==> config.mk <==
export PLATFORM = asap7
export DESIGN_NAME = weight_fetch_sched_flat
export DESIGN_NICKNAME = d
export VERILOG_FILES = /design/src/rtl/weight_fetch_sched_if.sv /design/src/rtl/weight_fetch_sched.sv /design/src/flat_wrapper.sv
export SDC_FILE = /design/constraint.sdc
export NUM_CORES = 1
export LEC_CHECK = 0
export ABC_CLOCK_PERIOD_IN_PS = 1010
export BUFFER_PORTS_ARGS = -buffer_cell BUFx2_ASAP7_75t_R
export CAP_MARGIN = 40
export CORE_UTILIZATION = 53
export CORNER = TC
export CTS_BUF_LIST = BUFx4_ASAP7_75t_R BUFx8_ASAP7_75t_R BUFx16f_ASAP7_75t_R
export CTS_CLUSTER_DIAMETER = 25
export DETAILED_ROUTE_END_ITERATION = 8
export GPL_ROUTABILITY_DRIVEN = 0
export GPL_TIMING_DRIVEN = 0
export PLACE_DENSITY = 0.91
export SYNTH_ARGS = -nofsm -noshare
export SYNTH_HDL_FRONTEND = slang
export SYNTH_SLANG_ARGS = --single-unit
==> constraint.sdc <==
# times in ps, capacitances in fF
create_clock -name clk -period 1010 [get_ports clk]
set_input_delay 202 -clock clk [delete_from_list [all_inputs] [get_ports clk]]
set_output_delay 202 -clock clk [all_outputs]
set_load 2 [all_outputs]
==> src/rtl/weight_fetch_sched_if.sv <==
`default_nettype none
// ============================================================================
// Module      : weight_fetch_sched_if
// Description : Bundle for the weight fetch scheduler: pass request,
//               status, dual-port BRAM read side and weight output beats.
// Revision    : 1.0 - initial release
// ============================================================================
interface weight_fetch_sched_if #(
    parameter int ADDR_W  = 13,
    parameter int DATA_W  = 33,
    parameter int SPIKE_W = 16,
    parameter int NEURONS = 64
);
    localparam int c_NIDX_W = $clog2(NEURONS);
    localparam int c_PIDX_W = (SPIKE_W > 1) ? $clog2(SPIKE_W) : 1;

    // Pass request
    logic                start;
    logic [SPIKE_W-1:0]  spike_vec;
    logic [ADDR_W-1:0]   base_addr;

    // Status
    logic                busy;
    logic                done;

    // BRAM read side
    logic                bram_en;
    logic [ADDR_W-1:0]   addra;
    logic [ADDR_W-1:0]   addrb;
    logic [DATA_W-1:0]   dout_a;
    logic [DATA_W-1:0]   dout_b;

    // Weight output beats
    logic                wt_valid;
    logic [DATA_W-1:0]   wt_a;
    logic [DATA_W-1:0]   wt_b;
    logic [c_NIDX_W-1:0] nrn_idx;
    logic [c_PIDX_W-1:0] pre_idx;

    // Requester / BRAM model side
    modport master (
        output start, spike_vec, base_addr, dout_a, dout_b,
        input  busy, done, bram_en, addra, addrb,
        input  wt_valid, wt_a, wt_b, nrn_idx, pre_idx
    );

    // Scheduler side
    modport slave (
        input  start, spike_vec, base_addr, dout_a, dout_b,
        output busy, done, bram_en, addra, addrb,
        output wt_valid, wt_a, wt_b, nrn_idx, pre_idx
    );
endinterface
`default_nettype wire

==> src/rtl/weight_fetch_sched.sv <==
`default_nettype none
// ============================================================================
// Module      : weight_fetch_sched
// Description : Walks the set bits of a spike vector (lowest first) and, for
//               each spiking input, streams its NEURONS weights out of a
//               dual-port BRAM two at a time. Read data is re-tagged with the
//               issuing neuron/input index after READ_LAT cycles.
// Revision    : 1.0 - initial release
// ============================================================================
module weight_fetch_sched #(
    parameter int ADDR_W   = 13,
    parameter int DATA_W   = 33,
    parameter int SPIKE_W  = 16,
    parameter int NEURONS  = 64,
    parameter int READ_LAT = 1
) (
    input  logic                clk,
    input  logic                rst,
    weight_fetch_sched_if.slave bus
);

    localparam int c_NIDX_W = $clog2(NEURONS);
    localparam int c_PIDX_W = (SPIKE_W > 1) ? $clog2(SPIKE_W) : 1;
    localparam int c_ROW_W  = c_PIDX_W + c_NIDX_W;
    localparam int c_SUM_W  = (ADDR_W > c_ROW_W) ? ADDR_W : c_ROW_W;
    localparam int c_CNT_W  = (READ_LAT > 1) ? $clog2(READ_LAT) : 1;
    localparam int c_J_LAST = NEURONS - 2;

    localparam logic [2:0] c_ST_IDLE  = 3'd0;
    localparam logic [2:0] c_ST_SCAN  = 3'd1;
    localparam logic [2:0] c_ST_FETCH = 3'd2;
    localparam logic [2:0] c_ST_DRAIN = 3'd3;
    localparam logic [2:0] c_ST_DONE  = 3'd4;

    logic [2:0]          r_state;
    logic [2:0]          w_next;

    logic [SPIKE_W-1:0]  r_mask;
    logic [ADDR_W-1:0]   r_base;
    logic [c_NIDX_W-1:0] r_j;
    logic [c_PIDX_W-1:0] r_pre;
    logic [c_CNT_W-1:0]  r_drain;

    logic [READ_LAT-1:0] r_vld_pipe;
    logic [c_NIDX_W-1:0] r_nrn_pipe [READ_LAT];
    logic [c_PIDX_W-1:0] r_pre_pipe [READ_LAT];

    logic [c_PIDX_W-1:0] w_low_idx;
    logic                w_mask_any;
    logic                w_j_last;
    logic                w_drain_last;
    logic                w_busy;
    logic                w_done;
    logic                w_bram_en;
    logic [c_ROW_W-1:0]  w_row;
    logic [c_SUM_W-1:0]  w_sum;
    logic [ADDR_W-1:0]   w_addra;
    logic [ADDR_W-1:0]   w_addrb;
    logic                w_out_vld;

    assign w_mask_any   = |r_mask;
    assign w_j_last     = (r_j == c_NIDX_W'(c_J_LAST));
    assign w_drain_last = (r_drain == c_CNT_W'(READ_LAT - 1));

    // Lowest set bit of the pending mask: scanning downward lets the
    // lowest hit overwrite any higher one.
    always_comb begin
        w_low_idx = '0;
        for (int i = SPIKE_W - 1; i >= 0; i--) begin
            if (r_mask[i]) begin
                w_low_idx = c_PIDX_W'(i);
            end
        end
    end

    // State register.
    always_ff @(posedge clk) begin
        if (rst) begin
            r_state <= c_ST_IDLE;
        end else begin
            r_state <= w_next;
        end
    end

    // Next-state decode and state-derived status outputs.
    always_comb begin
        w_next    = r_state;
        w_busy    = 1'b1;
        w_done    = 1'b0;
        w_bram_en = 1'b0;
        case (r_state)
            c_ST_IDLE: begin
                w_busy = 1'b0;
                if (bus.start) begin
                    w_next = c_ST_SCAN;
                end
            end
            c_ST_SCAN: begin
                w_next = w_mask_any ? c_ST_FETCH : c_ST_DRAIN;
            end
            c_ST_FETCH: begin
                w_bram_en = 1'b1;
                if (w_j_last) begin
                    w_next = c_ST_SCAN;
                end
            end
            c_ST_DRAIN: begin
                if (w_drain_last) begin
                    w_next = c_ST_DONE;
                end
            end
            c_ST_DONE: begin
                w_done = 1'b1;
                w_next = c_ST_IDLE;
            end
            default: begin
                w_busy = 1'b0;
                w_next = c_ST_IDLE;
            end
        endcase
    end

    // Pass context: mask/base captured only from IDLE, so a start while
    // busy has no effect; the input index and pair counter advance with
    // the scan/fetch walk.
    always_ff @(posedge clk) begin
        if (rst) begin
            r_mask  <= '0;
            r_base  <= '0;
            r_j     <= '0;
            r_pre   <= '0;
            r_drain <= '0;
        end else begin
            case (r_state)
                c_ST_IDLE: begin
                    if (bus.start) begin
                        r_mask <= bus.spike_vec;
                        r_base <= bus.base_addr;
                    end
                end
                c_ST_SCAN: begin
                    r_pre   <= w_low_idx;
                    r_j     <= '0;
                    r_drain <= '0;
                end
                c_ST_FETCH: begin
                    r_j <= r_j + c_NIDX_W'(2);
                    if (w_j_last) begin
                        r_mask[r_pre] <= 1'b0;
                    end
                end
                c_ST_DRAIN: begin
                    r_drain <= r_drain + c_CNT_W'(1);
                end
                default: begin
                end
            endcase
        end
    end

    // Address of the current pair: row pre_idx*NEURONS + j is simply the
    // concatenation {pre, j} since j < NEURONS; the sum wraps at ADDR_W.
    always_comb begin
        w_row   = {r_pre, r_j};
        w_sum   = c_SUM_W'(r_base) + c_SUM_W'(w_row);
        w_addra = w_sum[ADDR_W-1:0];
        w_addrb = w_addra + ADDR_W'(1);
    end

    // Valid/tag delay line matching the BRAM read latency; reset flushes
    // it so reads in flight at reset never surface.
    always_ff @(posedge clk) begin
        if (rst) begin
            r_vld_pipe <= '0;
            for (int i = 0; i < READ_LAT; i++) begin
                r_nrn_pipe[i] <= '0;
                r_pre_pipe[i] <= '0;
            end
        end else begin
            r_vld_pipe[0] <= w_bram_en;
            r_nrn_pipe[0] <= r_j;
            r_pre_pipe[0] <= r_pre;
            for (int i = 1; i < READ_LAT; i++) begin
                r_vld_pipe[i] <= r_vld_pipe[i-1];
                r_nrn_pipe[i] <= r_nrn_pipe[i-1];
                r_pre_pipe[i] <= r_pre_pipe[i-1];
            end
        end
    end

    assign w_out_vld = r_vld_pipe[READ_LAT-1];

    assign bus.busy     = w_busy;
    assign bus.done     = w_done;
    assign bus.bram_en  = w_bram_en;
    assign bus.addra    = w_bram_en ? w_addra : '0;
    assign bus.addrb    = w_bram_en ? w_addrb : '0;
    assign bus.wt_valid = w_out_vld;
    assign bus.wt_a     = w_out_vld ? bus.dout_a : '0;
    assign bus.wt_b     = w_out_vld ? bus.dout_b : '0;
    assign bus.nrn_idx  = w_out_vld ? r_nrn_pipe[READ_LAT-1] : '0;
    assign bus.pre_idx  = w_out_vld ? r_pre_pipe[READ_LAT-1] : '0;

endmodule
`default_nettype wire
==> src/flat_wrapper.sv <==
// flat-port wrapper written by rule: the top's interface ports become plain ports
module weight_fetch_sched_flat 
#(
    parameter int ADDR_W   = 13,
    parameter int DATA_W   = 33,
    parameter int SPIKE_W  = 16,
    parameter int NEURONS  = 64,
    parameter int READ_LAT = 1
)
  (clk, rst, bus_start, bus_spike_vec, bus_base_addr, bus_dout_a, bus_dout_b, bus_busy, bus_done, bus_bram_en, bus_addra, bus_addrb, bus_wt_valid, bus_wt_a, bus_wt_b, bus_nrn_idx, bus_pre_idx);
  weight_fetch_sched_if #(.ADDR_W(ADDR_W), .DATA_W(DATA_W), .SPIKE_W(SPIKE_W), .NEURONS(NEURONS)) bus_i ();
  input  logic clk;
  input  logic rst;
  input wire logic [$bits(bus_i.start)-1:0] bus_start;
  input wire logic [$bits(bus_i.spike_vec)-1:0] bus_spike_vec;
  input wire logic [$bits(bus_i.base_addr)-1:0] bus_base_addr;
  input wire logic [$bits(bus_i.dout_a)-1:0] bus_dout_a;
  input wire logic [$bits(bus_i.dout_b)-1:0] bus_dout_b;
  output wire logic [$bits(bus_i.busy)-1:0] bus_busy;
  output wire logic [$bits(bus_i.done)-1:0] bus_done;
  output wire logic [$bits(bus_i.bram_en)-1:0] bus_bram_en;
  output wire logic [$bits(bus_i.addra)-1:0] bus_addra;
  output wire logic [$bits(bus_i.addrb)-1:0] bus_addrb;
  output wire logic [$bits(bus_i.wt_valid)-1:0] bus_wt_valid;
  output wire logic [$bits(bus_i.wt_a)-1:0] bus_wt_a;
  output wire logic [$bits(bus_i.wt_b)-1:0] bus_wt_b;
  output wire logic [$bits(bus_i.nrn_idx)-1:0] bus_nrn_idx;
  output wire logic [$bits(bus_i.pre_idx)-1:0] bus_pre_idx;
  assign bus_i.start = bus_start;
  assign bus_i.spike_vec = bus_spike_vec;
  assign bus_i.base_addr = bus_base_addr;
  assign bus_i.dout_a = bus_dout_a;
  assign bus_i.dout_b = bus_dout_b;
  assign bus_busy = bus_i.busy;
  assign bus_done = bus_i.done;
  assign bus_bram_en = bus_i.bram_en;
  assign bus_addra = bus_i.addra;
  assign bus_addrb = bus_i.addrb;
  assign bus_wt_valid = bus_i.wt_valid;
  assign bus_wt_a = bus_i.wt_a;
  assign bus_wt_b = bus_i.wt_b;
  assign bus_nrn_idx = bus_i.nrn_idx;
  assign bus_pre_idx = bus_i.pre_idx;
  weight_fetch_sched #(.ADDR_W(ADDR_W), .DATA_W(DATA_W), .SPIKE_W(SPIKE_W), .NEURONS(NEURONS), .READ_LAT(READ_LAT)) u_core (.clk(clk), .rst(rst), .bus(bus_i));
endmodule
Word-level counts from Yosys, hierarchy flattened:

Memory sizes are Yosys's and may differ from the RTL's.
Index checks and enable logic that the tools add are counted.

* RAM bits: 10
* output and inout bits: 106
* memories: 2
* word-level logic and storage cells: 81
* register bits after elaboration: 44
* bits of input ports: 98

Memory list
* u_core.r_nrn_pipe: depth 1, bits a word 6, rd ports 1, clocked after Yosys merged registers in 0, write ports 1, line weight_fetch_sched.sv:45 `logic [c_NIDX_W-1:0] r_nrn_pipe [READ_LAT];`
* u_core.r_pre_pipe: depth 1, bits a word 4, rd ports 1, clocked after Yosys merged registers in 0, write ports 1, line weight_fetch_sched.sv:46 `logic [c_PIDX_W-1:0] r_pre_pipe [READ_LAT];`

* eq/ne operators: 8
* reductions and logical operators: 12
* bitwise operators: 2
* muxes and demuxes: 44
* magnitude comparators: 2
* $add $sub $neg: 4

Operator list (count)
* 4-bit 2-to-1 mux: 18
* 33-bit 2-to-1 mux: 2
* 16-bit 2-to-1 mux: 2
* 16-bit case mux with 2 select lines: 1
* 13-bit 2-to-1 mux: 2
* 16-bit AND: 1
* 16-bit inverter: 1
* 16-bit OR reduction: 1
* 13-bit by 1-bit adder with 13-bit output, second input constant: 1
* 13-bit by 10-bit adder with 13-bit output: 1
* 6-bit 2-to-1 mux: 2
* 3-bit case mux with 4 select lines: 1
* 6-bit case mux with 2 select lines: 1
* 1-bit 2-to-1 mux: 10
* 3-bit 2-to-1 mux: 3
* 4-bit OR reduction: 2
* 6-bit by 2-bit adder with 6-bit output, second input constant: 1
* 3-bit by 2-bit equality test with 1-bit output, second input constant: 2
* 6-bit equality test, second input constant: 1
* 3-bit AND reduction: 2
* 2-bit nonzero test: 3
* 6-bit OR reduction: 1
* 4-bit by 5-bit less-than comparator with 1-bit output, second input constant: 1
* 1-bit demux with 4-bit select: 1
* 10 further kinds: 11

Depth between registers and ports, before layout:

Gate-level depths: netlist (run 1).

* depth after elaboration: 16
* depth in mapped cells: 12
* gate-level depth less buffers: 9

Worst setup path after synthesis (run 1):

Ideal clock, no wire load.

* path type: reg-to-output
* start: reg u_core.r_base[4]
* end: out bus_addrb[12]
* required time: 808.0 ps
* stages on the path, launching flop included: 10
* slack: 445.8 ps
* data arrival time: 362.2 ps
* cells stage by stage: DFFHQNx1 OA22x2 OA31x2 OR4x1 OA211x2 XOR2x2 AND3x1 AND4x1 XOR2x1 AND2x4

* cells in the longest elaborated chain, start to end: 3

RTL lines
* start: declaration: line weight_fetch_sched.sv:39 `logic [ADDR_W-1:0] r_base;`
* start signal: assignment: line weight_fetch_sched.sv:138 `r_base <= bus.base_addr;`
* 13-bit by 10-bit adder with 13-bit output: line weight_fetch_sched.sv:165 `w_sum = c_SUM_W'(r_base) + c_SUM_W'(w_row);`
* 13-bit by 1-bit adder with 13-bit output: line weight_fetch_sched.sv:167 `w_addrb = w_addra + ADDR_W'(1);`
* 13-bit 2-to-1 mux: line weight_fetch_sched.sv:197 `assign bus.addrb = w_bram_en ? w_addrb : '0;`
* end: declaration: line flat_wrapper.sv:23 `output wire logic [$bits(bus_i.addrb)-1:0] bus_addrb;`

Every way passes these cells.

Worst setup path after layout (run 1):

Same ends and word-level chain as after synthesis.

==> results of run 1 <==
[layer usage]
metal	track usage (%)	vias up	share of wire, %
M6	0	0	0
M4	3.962	95	13
M7	0	-	0
M5	2.611	2	4.9
M3	23.22	354	49
M2	22.26	2401	33
M1	-	1940	-
[report_power, final]
group	internal [mW]	switching, mW
clock network	0.0133	0.0199
registers	0.0699	0.00672
logic	0.0443	0.0402
total	0.128	0.0668
[sequential cells by signal, indices dropped and copies added, names as in the netlist]
name / cells
u_core.bus.wt_valid: 1
u_core.r_j: 5
u_core.r_drain: 1
u_core.r_pre: 4
u_core.r_state: 3
u_core.r_nrn_pipe: 5
u_core.r_mask: 16
u_core.r_pre_pipe: 4
u_core.r_base: 13
[how the worst min path moves through the flow]
stage	from	slack (ps)	end	cells after the start
after CTS	u_core.r_drain$_SDFFE_PP0P_	64	u_core.r_state[2]$_SDFFE_PP0P_	1
final	u_core.r_drain$_SDFFE_PP0P_	65	u_core.r_state[2]$_SDFFE_PP0P_	1
after global routing	u_core.r_drain$_SDFFE_PP0P_	67	u_core.r_state[2]$_SDFFE_PP0P_	1
after detailed placement	u_core.r_drain$_SDFFE_PP0P_	63	u_core.r_drain$_SDFFE_PP0P_	1
after floorplan	u_core.r_drain$_SDFFE_PP0P_	59	u_core.r_drain$_SDFFE_PP0P_	1
after global placement	u_core.r_drain$_SDFFE_PP0P_	62	u_core.r_drain$_SDFFE_PP0P_	1
[worst max-delay path, stage by stage (launching register included)]
cell and delay (ps):
DFFHQNx1 79, OA22x2 39, OA31x2 30, OR4x1 37, OA211x2 39, XOR2x2 43
AND3x1 37, AND4x1 39, XOR2x1 24, AND2x4 20, BUFx2 19
[synthesized netlist by cell type (3+ instances only)]
cell type  number
AND4x1          6
OA22x2          4
BUFx2          23
BUFx6f          6
AO32x1          3
AOI211x1        4
INVx1          29
AO21x1         51
XNOR2x2        10
AND3x1          9
NAND2x1        21
XNOR2x1         7
BUFx3           4
DFFHQNx1       52
OR3x1           7
OA211x2        17
OAI21x1         4
AND3x4          3
NOR2x1         27
AND2x2        110
OR2x2          11
MAJx2           3
XOR2x2          9
OA21x2          6
AOI21x1        22
[stage by stage]
stage	power, mW	instances	utilization, %	hold WS, ps
2_1_floorplan	0.1453	468	-	59.26
3_3_place_gp	0.1623	743	71.15	62.01
3_5_place_dp	0.1638	743	71.15	63.33
4_1_cts	0.1949	751	71.99	64.21
5_1_grt	0.2004	751	71.99	66.81
6_report	0.1944	751	71.99	64.59
[cells by family after synthesis]
group | after synthesis | share of synthesized area (%)
simple gates | 204 | 33.44
compound gates | 116 | 22.42
buf+inv | 64 | 8.106
flops | 52 | 27.02
xor+xnor | 28 | 8.236
fa+ha+maj | 3 | 0.7015
other cells | 1 | 0.07794
[area by class of cell]
type                            instances  area (sq um)
Clock inverter                          2        0.1750
Clock buffer                            6        0.6853
Tie cell                                1       0.04374
Buffer                                 35         3.281
Fill cell                             556         28.71
Timing Repair Buffer                  201         14.65
Sequential cell                        52         15.16
Tap cell                               74         2.158
Inverter                               29         1.268
Multi-Input combinational cell        351         36.36
==> run metrics, run 1 <==
Setup WS pre-CTS slightly above 400 ps; Max Slew Vio Count 0; f_max 1495 MHz; worst skew pair latency between 50 and 60 ps; FF+latch count, synth 52; vias per cell 6.381; largest net degree at the start of global routing 17; first-pass GRT wire length 2137 um; RR Startpoint u_core.r_j[3]$_SDFFE_PP0P_; TritonCTS buffer count 5; Lkg Pwr 76.83 nW; GRT Overall Usage 10.75%; Setup Viol. Count Final 0; DR WL M3 671 um; RSZ-0062 raised after global routing false; die area 151.0 sq um; Longest Clk Path Bufs 2; setup repair bufs after CTS 0; Critical Path Start u_core.r_base[4]$_SDFFE_PP0P_; DRT Pass-1 Iters 6; r2r setup slk between 600 and 700 ps; Top FF cell, synth DFFHQNx1; clock-pin slew on the worst setup and hold paths 30 ps; grt ovf 0; WL M4 ~180 um; core footprint 102.5 sq um; via count about 4.8k; average wire per cell in the routed design 1.836 um; reg2reg path depth 12; Max-Cap Viols 0; syn nets 566; most frequent cells in the layout BUFx2, AND2x2, DFFHQNx1; post-route minimum period 669.0 ps; maximum fanout along the worst path 6; Area contributors post-synth DFFHQNx1, AND2x2, AO21x1, AOI21x1, NOR2x1; share of layout cells above drive strength 1 62.33%; most common cell after layout, fill and taps aside BUFx2; status finished clean; drt first-iter violations 87; number of distinct library cells after synthesis 39; # rows 37; Remaining DRCs 0; Critical Path RT between 800 and 900 ps; Hold Crit Class register to register; Async SR Flop Fraction 0%; WL final 1379 um; Max-slew headroom 76.18%; initial core utilization approximately 55%; area grow syn2layout 31.49%; Synth area leader DFFHQNx1; Fin Setup TNS 0 ps; Setup crit end bus_addrb[12]; post-synthesis cell area 56.12 sq um; H-Tree Depth 2; crit path capture type primary output; Synth Instances ~470; sequential share of the synthesized area 27.02%; CTS resizes 0; vias in the first global route 4450; clk root buf BUFx4; worst slew pin tran 76.21 ps; placed inst area 72.93 sq um; Worst Path Arrival 467 ps; hold buffer count at cts 0; Yosys top cell area share a little over a quarter; IO buf count 201; Die Span X 12.29 um; Max VDD drop 1204 uV; ANT cells 0; fin area 73.79 sq um; Clock Sinks 52; final net count 774; Detailed Place HPWL between 1000 and 1500 um; yosys warns 1; Die Ht 12.29 um; Final Hold Viols 0; M2 WL 460 um; Post-Synthesis Mean Instance Area 0.1199 sq um; final setup margin 341.0 ps; TritonCTS clock tree done; skew final 4.183 ps; reg2reg end u_core.r_base[9]$_SDFFE_PP0P_; CP startpoint kind register; critical path class register to primary output; io pins 204; PwrDens 2635 mW/mm^2; DRT antenna net count 0; period utilization 66.24%
Note: power is estimated with default switching activity, not from simulation.
==> run 2, diff against run 1 <==
--- a/config.mk
+++ b/config.mk
@@ -5,17 +5,18 @@
 export SDC_FILE = /design/constraint.sdc
 export NUM_CORES = 1
 export LEC_CHECK = 0
-export ABC_CLOCK_PERIOD_IN_PS = 1010
+export ABC_AREA = 1
+export ABC_CLOCK_PERIOD_IN_PS = 619
 export BUFFER_PORTS_ARGS = -buffer_cell BUFx2_ASAP7_75t_R
 export CAP_MARGIN = 40
-export CORE_UTILIZATION = 53
+export CORE_UTILIZATION = 50
 export CORNER = TC
 export CTS_BUF_LIST = BUFx4_ASAP7_75t_R BUFx8_ASAP7_75t_R BUFx16f_ASAP7_75t_R
 export CTS_CLUSTER_DIAMETER = 25
 export DETAILED_ROUTE_END_ITERATION = 8
 export GPL_ROUTABILITY_DRIVEN = 0
 export GPL_TIMING_DRIVEN = 0
-export PLACE_DENSITY = 0.91
+export PLACE_DENSITY = 0.86
 export SYNTH_ARGS = -nofsm -noshare
 export SYNTH_HDL_FRONTEND = slang
 export SYNTH_SLANG_ARGS = --single-unit
==> constraint.sdc (replaced) <==
# times in ps, capacitances in fF
create_clock -name clk -period 619 [get_ports clk]
set_input_delay 123.8 -clock clk [delete_from_list [all_inputs] [get_ports clk]]
set_output_delay 123.8 -clock clk [all_outputs]
set_load 2 [all_outputs]
==> run 2 against run 1 <==
Total power increased by 79%; setup slack lost 260 ps; synthesized area grew 5.9%; critical path depth is 2 higher; first-iteration DRC count increased by 4.6%; critical endpoint unchanged.
==> run metrics, run 2 <==
area grow syn2layout 29.82%; Async SR Flop Fraction 0% (unchanged); Max-slew headroom 72.21% (-4.0 points); Max-Cap Viols 0 (unchanged); largest net degree at the start of global routing 17 (unchanged); Synth area leader DFFHQNx1; Yosys top cell area share 25.52% (-1.5 points); ANT cells 0 (unchanged); vias in the first global route 4979 (+12%); post-route minimum period 533.1 ps; post-synthesis cell area 59.41 sq um (+5.9%); Hold Crit Class register to register; status finished clean; # rows 40 (+8.1%); period utilization between 80% and 90%; Die Ht 12.90 um (+5.0%); DRT antenna net count 0 (unchanged); CP max stage cell DFFHQNx1; final setup margin 85.88 ps (-255.1 ps); placed inst area 76.33 sq um (+4.7%); Max stage delay on crit path 78 ps (about the same); drt first-iter violations 91 (+4.6%); Setup Viol. Count Final 0 (unchanged); clock-pin slew on the worst setup and hold paths 30 ps (about the same); r2r setup slk 278 ps (-362 ps); most frequent cells in the layout BUFx2, AND2x2, NOR2x1; crit-path most repeated cell AOI21x1; Sw Share 38.82% (+4.4 points); fin area 77.13 sq um (+4.5%); Lkg Pwr 78.20 nW (+1.8%); Remaining DRCs 0 (unchanged); via count 5124 (+6.9%); final net count 829 (+7.1%); sequential share of the synthesized area 25.52% (-1.5 points); IO buf count 200 (-0.50%); setup repair bufs after CTS 0 (unchanged); Final Hold Viols 0 (unchanged); Die Span X 12.90 um (+5.0%); TritonCTS clock tree done; GRT Overall Usage 10.17% (-0.58 points); Hold EP u_core.r_pre[0]$_SDFFE_PP0P_; skew final 3.960 ps (-0.2233 ps); maximum fanout along the worst path 4 (-2); Synth Instances 524 (+12%); Worst Path Arrival 409 ps (-58 ps); sequence of cells on the critical path NOR2x2, AOI21x1, AOI21x1, NAND2x1, AOI21x1, OAI21x1, NOR2x2, XNOR2x1, INVx1, NAND2x1, AOI21x1, BUFx2; most common cell in the synthesized netlist AND2x2; PwrDens 4502 mW/mm^2 (+71%); f_max 1876 MHz; CTS resizes 0 (unchanged); most common cell after layout, fill and taps aside BUFx2; CP startpoint kind register; Top FF cell, synth DFFHQNx1; total power 0.3473 mW (+79%); clock power share 15.0% (-2.1 points); Max VDD drop 1963 uV (+63%); crit path capture type primary output; reg2reg end u_core.r_base[8]$_SDFFE_PP0P_; vias per cell 6.310 (-1.1%); reg2reg path depth 6 (-6); first-pass GRT wire length 2272 um (+6.3%); cell internal pwr 0.2124 mW (+67%); initial core utilization 50.68% (-4.1 points); grt ovf 0 (unchanged); hold depth 2 (+1); Critical Path RT 495 ps (-313 ps); io pins 204 (unchanged); H-Tree Depth 2 (unchanged); Setup WS pre-CTS 155.8 ps (-255.0 ps); Detailed Place HPWL 1249 um (+5.6%); hold buffer count at cts 0 (unchanged); Fin Setup TNS 0 ps (unchanged); share of layout cells above drive strength 1 55.60% (-6.7 points); syn nets 622 (+9.9%); number of distinct library cells after synthesis 35 (-10%); P_sw 0.1348 mW (+100%); core footprint 117.2 sq um (+14%); Longest Clk Path Bufs 2 (unchanged); Hold Crit Start u_core.r_mask[2]$_SDFFE_PP0P_; TritonCTS buffer count 5 (unchanged); FF+latch count, synth 52 (unchanged); Post-Synthesis Mean Instance Area 0.1134 sq um (-5.4%); clk root buf BUFx4; worst skew pair latency 60 ps (about the same); Reg power frac 36.8% (-2.6 points); RR Startpoint u_core.r_state[1]$_SDFFE_PP0P_; critical path class register to primary output; worst slew pin tran 88.93 ps (+12.72 ps); RSZ-0062 raised after global routing false; max reg flops 16 (unchanged); average wire per cell in the routed design 1.760 um (-4.2%); die area 166.4 sq um (+10%); commonest cells in the synthesized netlist AND2x2, NOR2x1, NAND2x1; Largest Register u_core.r_mask; DRT Pass-1 Iters 3 (-3); Area contributors post-synth DFFHQNx1, AND2x2, NOR2x1, NAND2x1, OA21x2; combinational share of power 48.2% (+4.7 points); Max Slew Vio Count 0 (unchanged); WL final 1429 um (+3.6%); yosys warns 1 (unchanged); Regs by FF count u_core.r_mask: 16 flops, u_core.r_base: 13 flops; Clock Sinks 52 (unchanged)
## run 2: area by class of cell
| cell class | count | area (sq um) |
|---|---|---|
| repair buffers | 200 | 14.58 |
| multi-input cells | 389 | 39.10 |
| well taps | 80 | 2.333 |
| clock buffers | 6 | 0.6124 |
| tie cells | 1 | 0.04374 |
| clock inverters | 2 | 0.1895 |
| flip-flops and latches | 52 | 15.16 |
| inverters | 48 | 2.114 |
| plain buffers | 34 | 2.989 |
| fillers | 624 | 40.10 |
## run 2: kinds of logic after synthesis
kind of cell	count (synthesis)	synth area share [%]
AOI/OAI and AO/OA	111	20.32
xor gates and xnor gates	20	5.472
adders and majority gates	1	0.2209
buffers and inverters	82	8.589
DFF	52	25.52
other	1	0.07362
and+or+nand+nor	257	39.80
## run 2: power by group through the flow
stage / clock network, mW / registers (mW) / logic [mW]
global placement: 0 / 0.132 / 0.164
CTS: 0.0526 / 0.128 / 0.167
global route: 0.0554 / 0.129 / 0.175
floorplan: 0 / 0.131 / 0.133
finish: 0.0520 / 0.128 / 0.167
detailed placement: 0 / 0.133 / 0.167
## run 2: how the worst max path moves through the flow
| stage | from | end | slack, ps | depth (start not counted) |
|---|---|---|---|---|
| floorplan | u_core.r_base[1]$_SDFFE_PP0P_ | bus_addrb[12] | 197 | 11 |
| global placement | u_core.r_base[1]$_SDFFE_PP0P_ | bus_addrb[12] | 161 | 12 |
| detailed placement | u_core.r_base[1]$_SDFFE_PP0P_ | bus_addrb[12] | 156 | 12 |
| CTS | u_core.r_base[1]$_SDFFE_PP0P_ | bus_addrb[12] | 87 | 12 |
| global route | u_core.r_base[1]$_SDFFE_PP0P_ | bus_addrb[12] | 71 | 12 |
| finish | u_core.r_base[1]$_SDFFE_PP0P_ | bus_addrb[12] | 86 | 12 |
## run 2: metal layers
metal / vias to the layer above / global-route usage, % / wire, um
M7: - / 0 / 0
M6: 0 / 0 / 0
M5: 0 / 2.783 / 84
M4: 106 / 3.632 / 184
M3: 352 / 22.18 / 691
M2: 2581 / 20.78 / 470
M1: 2085 / - / -
## run 2: worst max-delay path, delay by kind of cell (launching register included)
family	cells	cell delay (ps)
simple gates	4	77
compound gates	5	122
flops	1	78
xor+xnor	1	30
buf+inv	2	40
## run 2: per-stage QoR
| step | util [%] | hold WS, ps | instances |
|---|---|---|---|
| finish | 65.80 | 68.60 | 812 |
| detailed placement | 65.11 | 71.63 | 804 |
| global route | 65.80 | 72.12 | 812 |
| floorplan | - | 66.60 | 524 |
| CTS | 65.80 | 69.25 | 812 |
| global placement | 65.11 | 70.25 | 804 |
==> run 3, diff against run 2 <==
--- a/config.mk
+++ b/config.mk
@@ -16,7 +16,7 @@
 export DETAILED_ROUTE_END_ITERATION = 8
 export GPL_ROUTABILITY_DRIVEN = 0
 export GPL_TIMING_DRIVEN = 0
-export PLACE_DENSITY = 0.86
+export PLACE_DENSITY = 0.83
 export SYNTH_ARGS = -nofsm -noshare
 export SYNTH_HDL_FRONTEND = slang
 export SYNTH_SLANG_ARGS = --single-unit
==> run 3 against run 2 <==
Combinational power hardly changed; count of clock-buffer cells in the layout stayed put; non-clock buffer count unchanged; largest power group unchanged; largest cell class unchanged; cell area grew 0.11%; highest routed layer unchanged; critical path depth is the same; die area did not move.
==> run metrics, run 3 (synthesis gave the netlist of run 2 again) <==
status finished clean; vias in the first global route 4859 (-2.4%); Max-Cap Viols 0 (unchanged); Max VDD drop 2056 uV (+4.8%); Hold Crit Class register to register; largest net degree at the start of global routing 16 (-1); vias per cell 6.355 (+0.71%); Lkg Pwr 78.42 nW (+0.27%); non-filler cells, final 811 (-0.12%); CTS resizes 0 (unchanged); Regs by FF count u_core.r_mask: 16 flops, u_core.r_base: 13 flops; skew final 4.338 ps (+0.3778 ps); crit-path most repeated cell AOI21x1; placed inst area 76.33 sq um (unchanged); WL final 1459 um (+2.1%); worst slew pin tran 93.79 ps (+4.857 ps); reg2reg path depth 6 (unchanged); setup repair bufs after CTS 0 (unchanged); RSZ-0062 raised after global routing false; period utilization 85.85% (-0.28 points); DRT Pass-1 Iters 3 (unchanged); grt ovf 0 (unchanged); drt first-iter violations 89 (-2.2%); most frequent cells in the layout BUFx2, AND2x2, NOR2x1; sequence of cells on the critical path NOR2x2, AOI21x1, AOI21x1, NAND2x1, AOI21x1, OAI21x1, NOR2x2, XNOR2x1, INVx1, NAND2x1, AOI21x1, BUFx2; IO buf count 200 (unchanged); Longest Clk Path Bufs 2 (unchanged); GRT Overall Usage 10.32% (+0.15 points); final net count 829 (unchanged); PwrDens 4562 mW/mm^2 (+1.3%); Die Span X 12.90 um (unchanged); clk root buf BUFx4; DR WL M3 701 um (+1.4%); initial core utilization 50.68% (unchanged); max reg flops 16 (unchanged); reg2reg end u_core.r_base[8]$_SDFFE_PP0P_; crit path capture type primary output; area grow syn2layout 29.96%; # rows 40 (unchanged); Max-slew headroom 70.69% (-1.5 points); Clock Sinks 52 (unchanged); maximum fanout along the worst path 4 (unchanged); Max stage delay on crit path 79 ps (about the same); M2 WL 491 um (+4.5%); dpl cells 804 (unchanged); die area 166.4 sq um (unchanged); Max Slew Vio Count 0 (unchanged); ANT cells 0 (unchanged); f_max 1882 MHz (+0.32%); Worst Path Arrival 408 ps (-2 ps); Fillers 667 (+6.9%); TritonCTS clock tree done; RR Startpoint u_core.r_state[1]$_SDFFE_PP0P_; Critical Path RT 495 ps (about the same); clock-pin slew on the worst setup and hold paths 29 ps (about the same); fin area 77.22 sq um (+0.11%); Setup Viol. Count Final 0 (unchanged); share of layout cells above drive strength 1 55.54% (-0.061 points); r2r setup slk 275 ps (-3 ps); Final Hold Viols 0 (unchanged); hold buffer count at cts 0 (unchanged); TritonCTS buffer count 5 (unchanged); CP startpoint kind register; average wire per cell in the routed design 1.799 um (+2.2%); Hold EP u_core.r_pre[0]$_SDFFE_PP0P_; via count 5154 (+0.59%); CP max stage cell DFFHQNx1; first-pass GRT wire length 2279 um (+0.31%); critical path class register to primary output; Remaining DRCs 0 (unchanged); most common cell after layout, fill and taps aside BUFx2; WL M4 185 um (+0.54%); WHS 69.19 ps (+0.5873 ps); Die Ht 12.90 um (unchanged); core footprint 117.2 sq um (unchanged); Detailed Place HPWL 1286 um (+2.9%); H-Tree Depth 2 (unchanged); DRT antenna net count 0 (unchanged); Largest Register u_core.r_mask; hold depth 2 (unchanged); Hold Crit Start u_core.r_mask[2]$_SDFFE_PP0P_; post-route minimum period 531.4 ps (-1.712 ps); io pins 204 (unchanged); Fin Setup TNS 0 ps (unchanged); worst skew pair latency 59 ps (about the same)
run 3: cell count changes in the layout (fill, tap and decap cells not counted), sizes merged:
| cell | delta |
|---|---|
| INV | -1 |
run 3: through the flow:
stage / setup WS [ps] / power, mW / util (%)
after floorplan: 197.3 / 0.2644 / -
after global placement: 160.5 / 0.2969 / 65.11
after detailed placement: 154.9 / 0.2993 / 65.11
after CTS: 88.02 / 0.3526 / 65.87
after global routing: 71.17 / 0.3635 / 65.87
final: 87.59 / 0.3522 / 65.87
run 3: cell type report:
| cell class | count | area (sq um) | area share, % |
|---|---|---|---|
| Clock buffer | 6 | 0.8311 | 1.076 |
| Buffer | 34 | 2.989 | 3.871 |
| Tie cell | 1 | 0.04374 | 0.05665 |
| Multi-Input combinational cell | 389 | 39.10 | 50.64 |
| Timing Repair Buffer | 200 | 14.58 | 18.88 |
| Clock inverter | 1 | 0.05832 | 0.07553 |
| Tap cell | 80 | 2.333 | 3.021 |
| Inverter | 48 | 2.114 | 2.738 |
| Sequential cell | 52 | 15.16 | 19.64 |
run 3: how the worst max path moves through the flow:
stage	from	to	slack, ps	cells after the start
after floorplan	u_core.r_base[1]$_SDFFE_PP0P_	bus_addrb[12]	197	11
after global placement	u_core.r_base[1]$_SDFFE_PP0P_	bus_addrb[12]	160	12
after detailed placement	u_core.r_base[1]$_SDFFE_PP0P_	bus_addrb[12]	155	12
after CTS	u_core.r_base[1]$_SDFFE_PP0P_	bus_addrb[12]	88	12
after global routing	u_core.r_base[1]$_SDFFE_PP0P_	bus_addrb[12]	71	12
final	u_core.r_base[1]$_SDFFE_PP0P_	bus_addrb[12]	88	12
run 3: power breakdown:
| part | internal (mW) | total, mW | switching, mW |
|---|---|---|---|
| Combinational | 0.0765 | 0.167 | 0.0906 |
| Sequential | 0.116 | 0.128 | 0.0115 |
| Clock | 0.0261 | 0.0570 | 0.0309 |
run 3: critical path, delay by kind of cell (launching register included):
kind                   cells  cell delay, ps
AO/OA/AOI/OAI              5             121
AND/OR/NAND/NOR            4              77
buffers and inverters      2              39
XOR/XNOR                   1              30
flip-flops                 1              79
run 3: per-layer routing:
metal	global-route usage, %	up-vias	share of wire (%)
M1	-	2084	-
M2	21.52	2613	34
M3	22.27	348	48
M4	3.632	109	13
M5	2.658	0	5.6
M6	0	0	0
M7	0	-	0
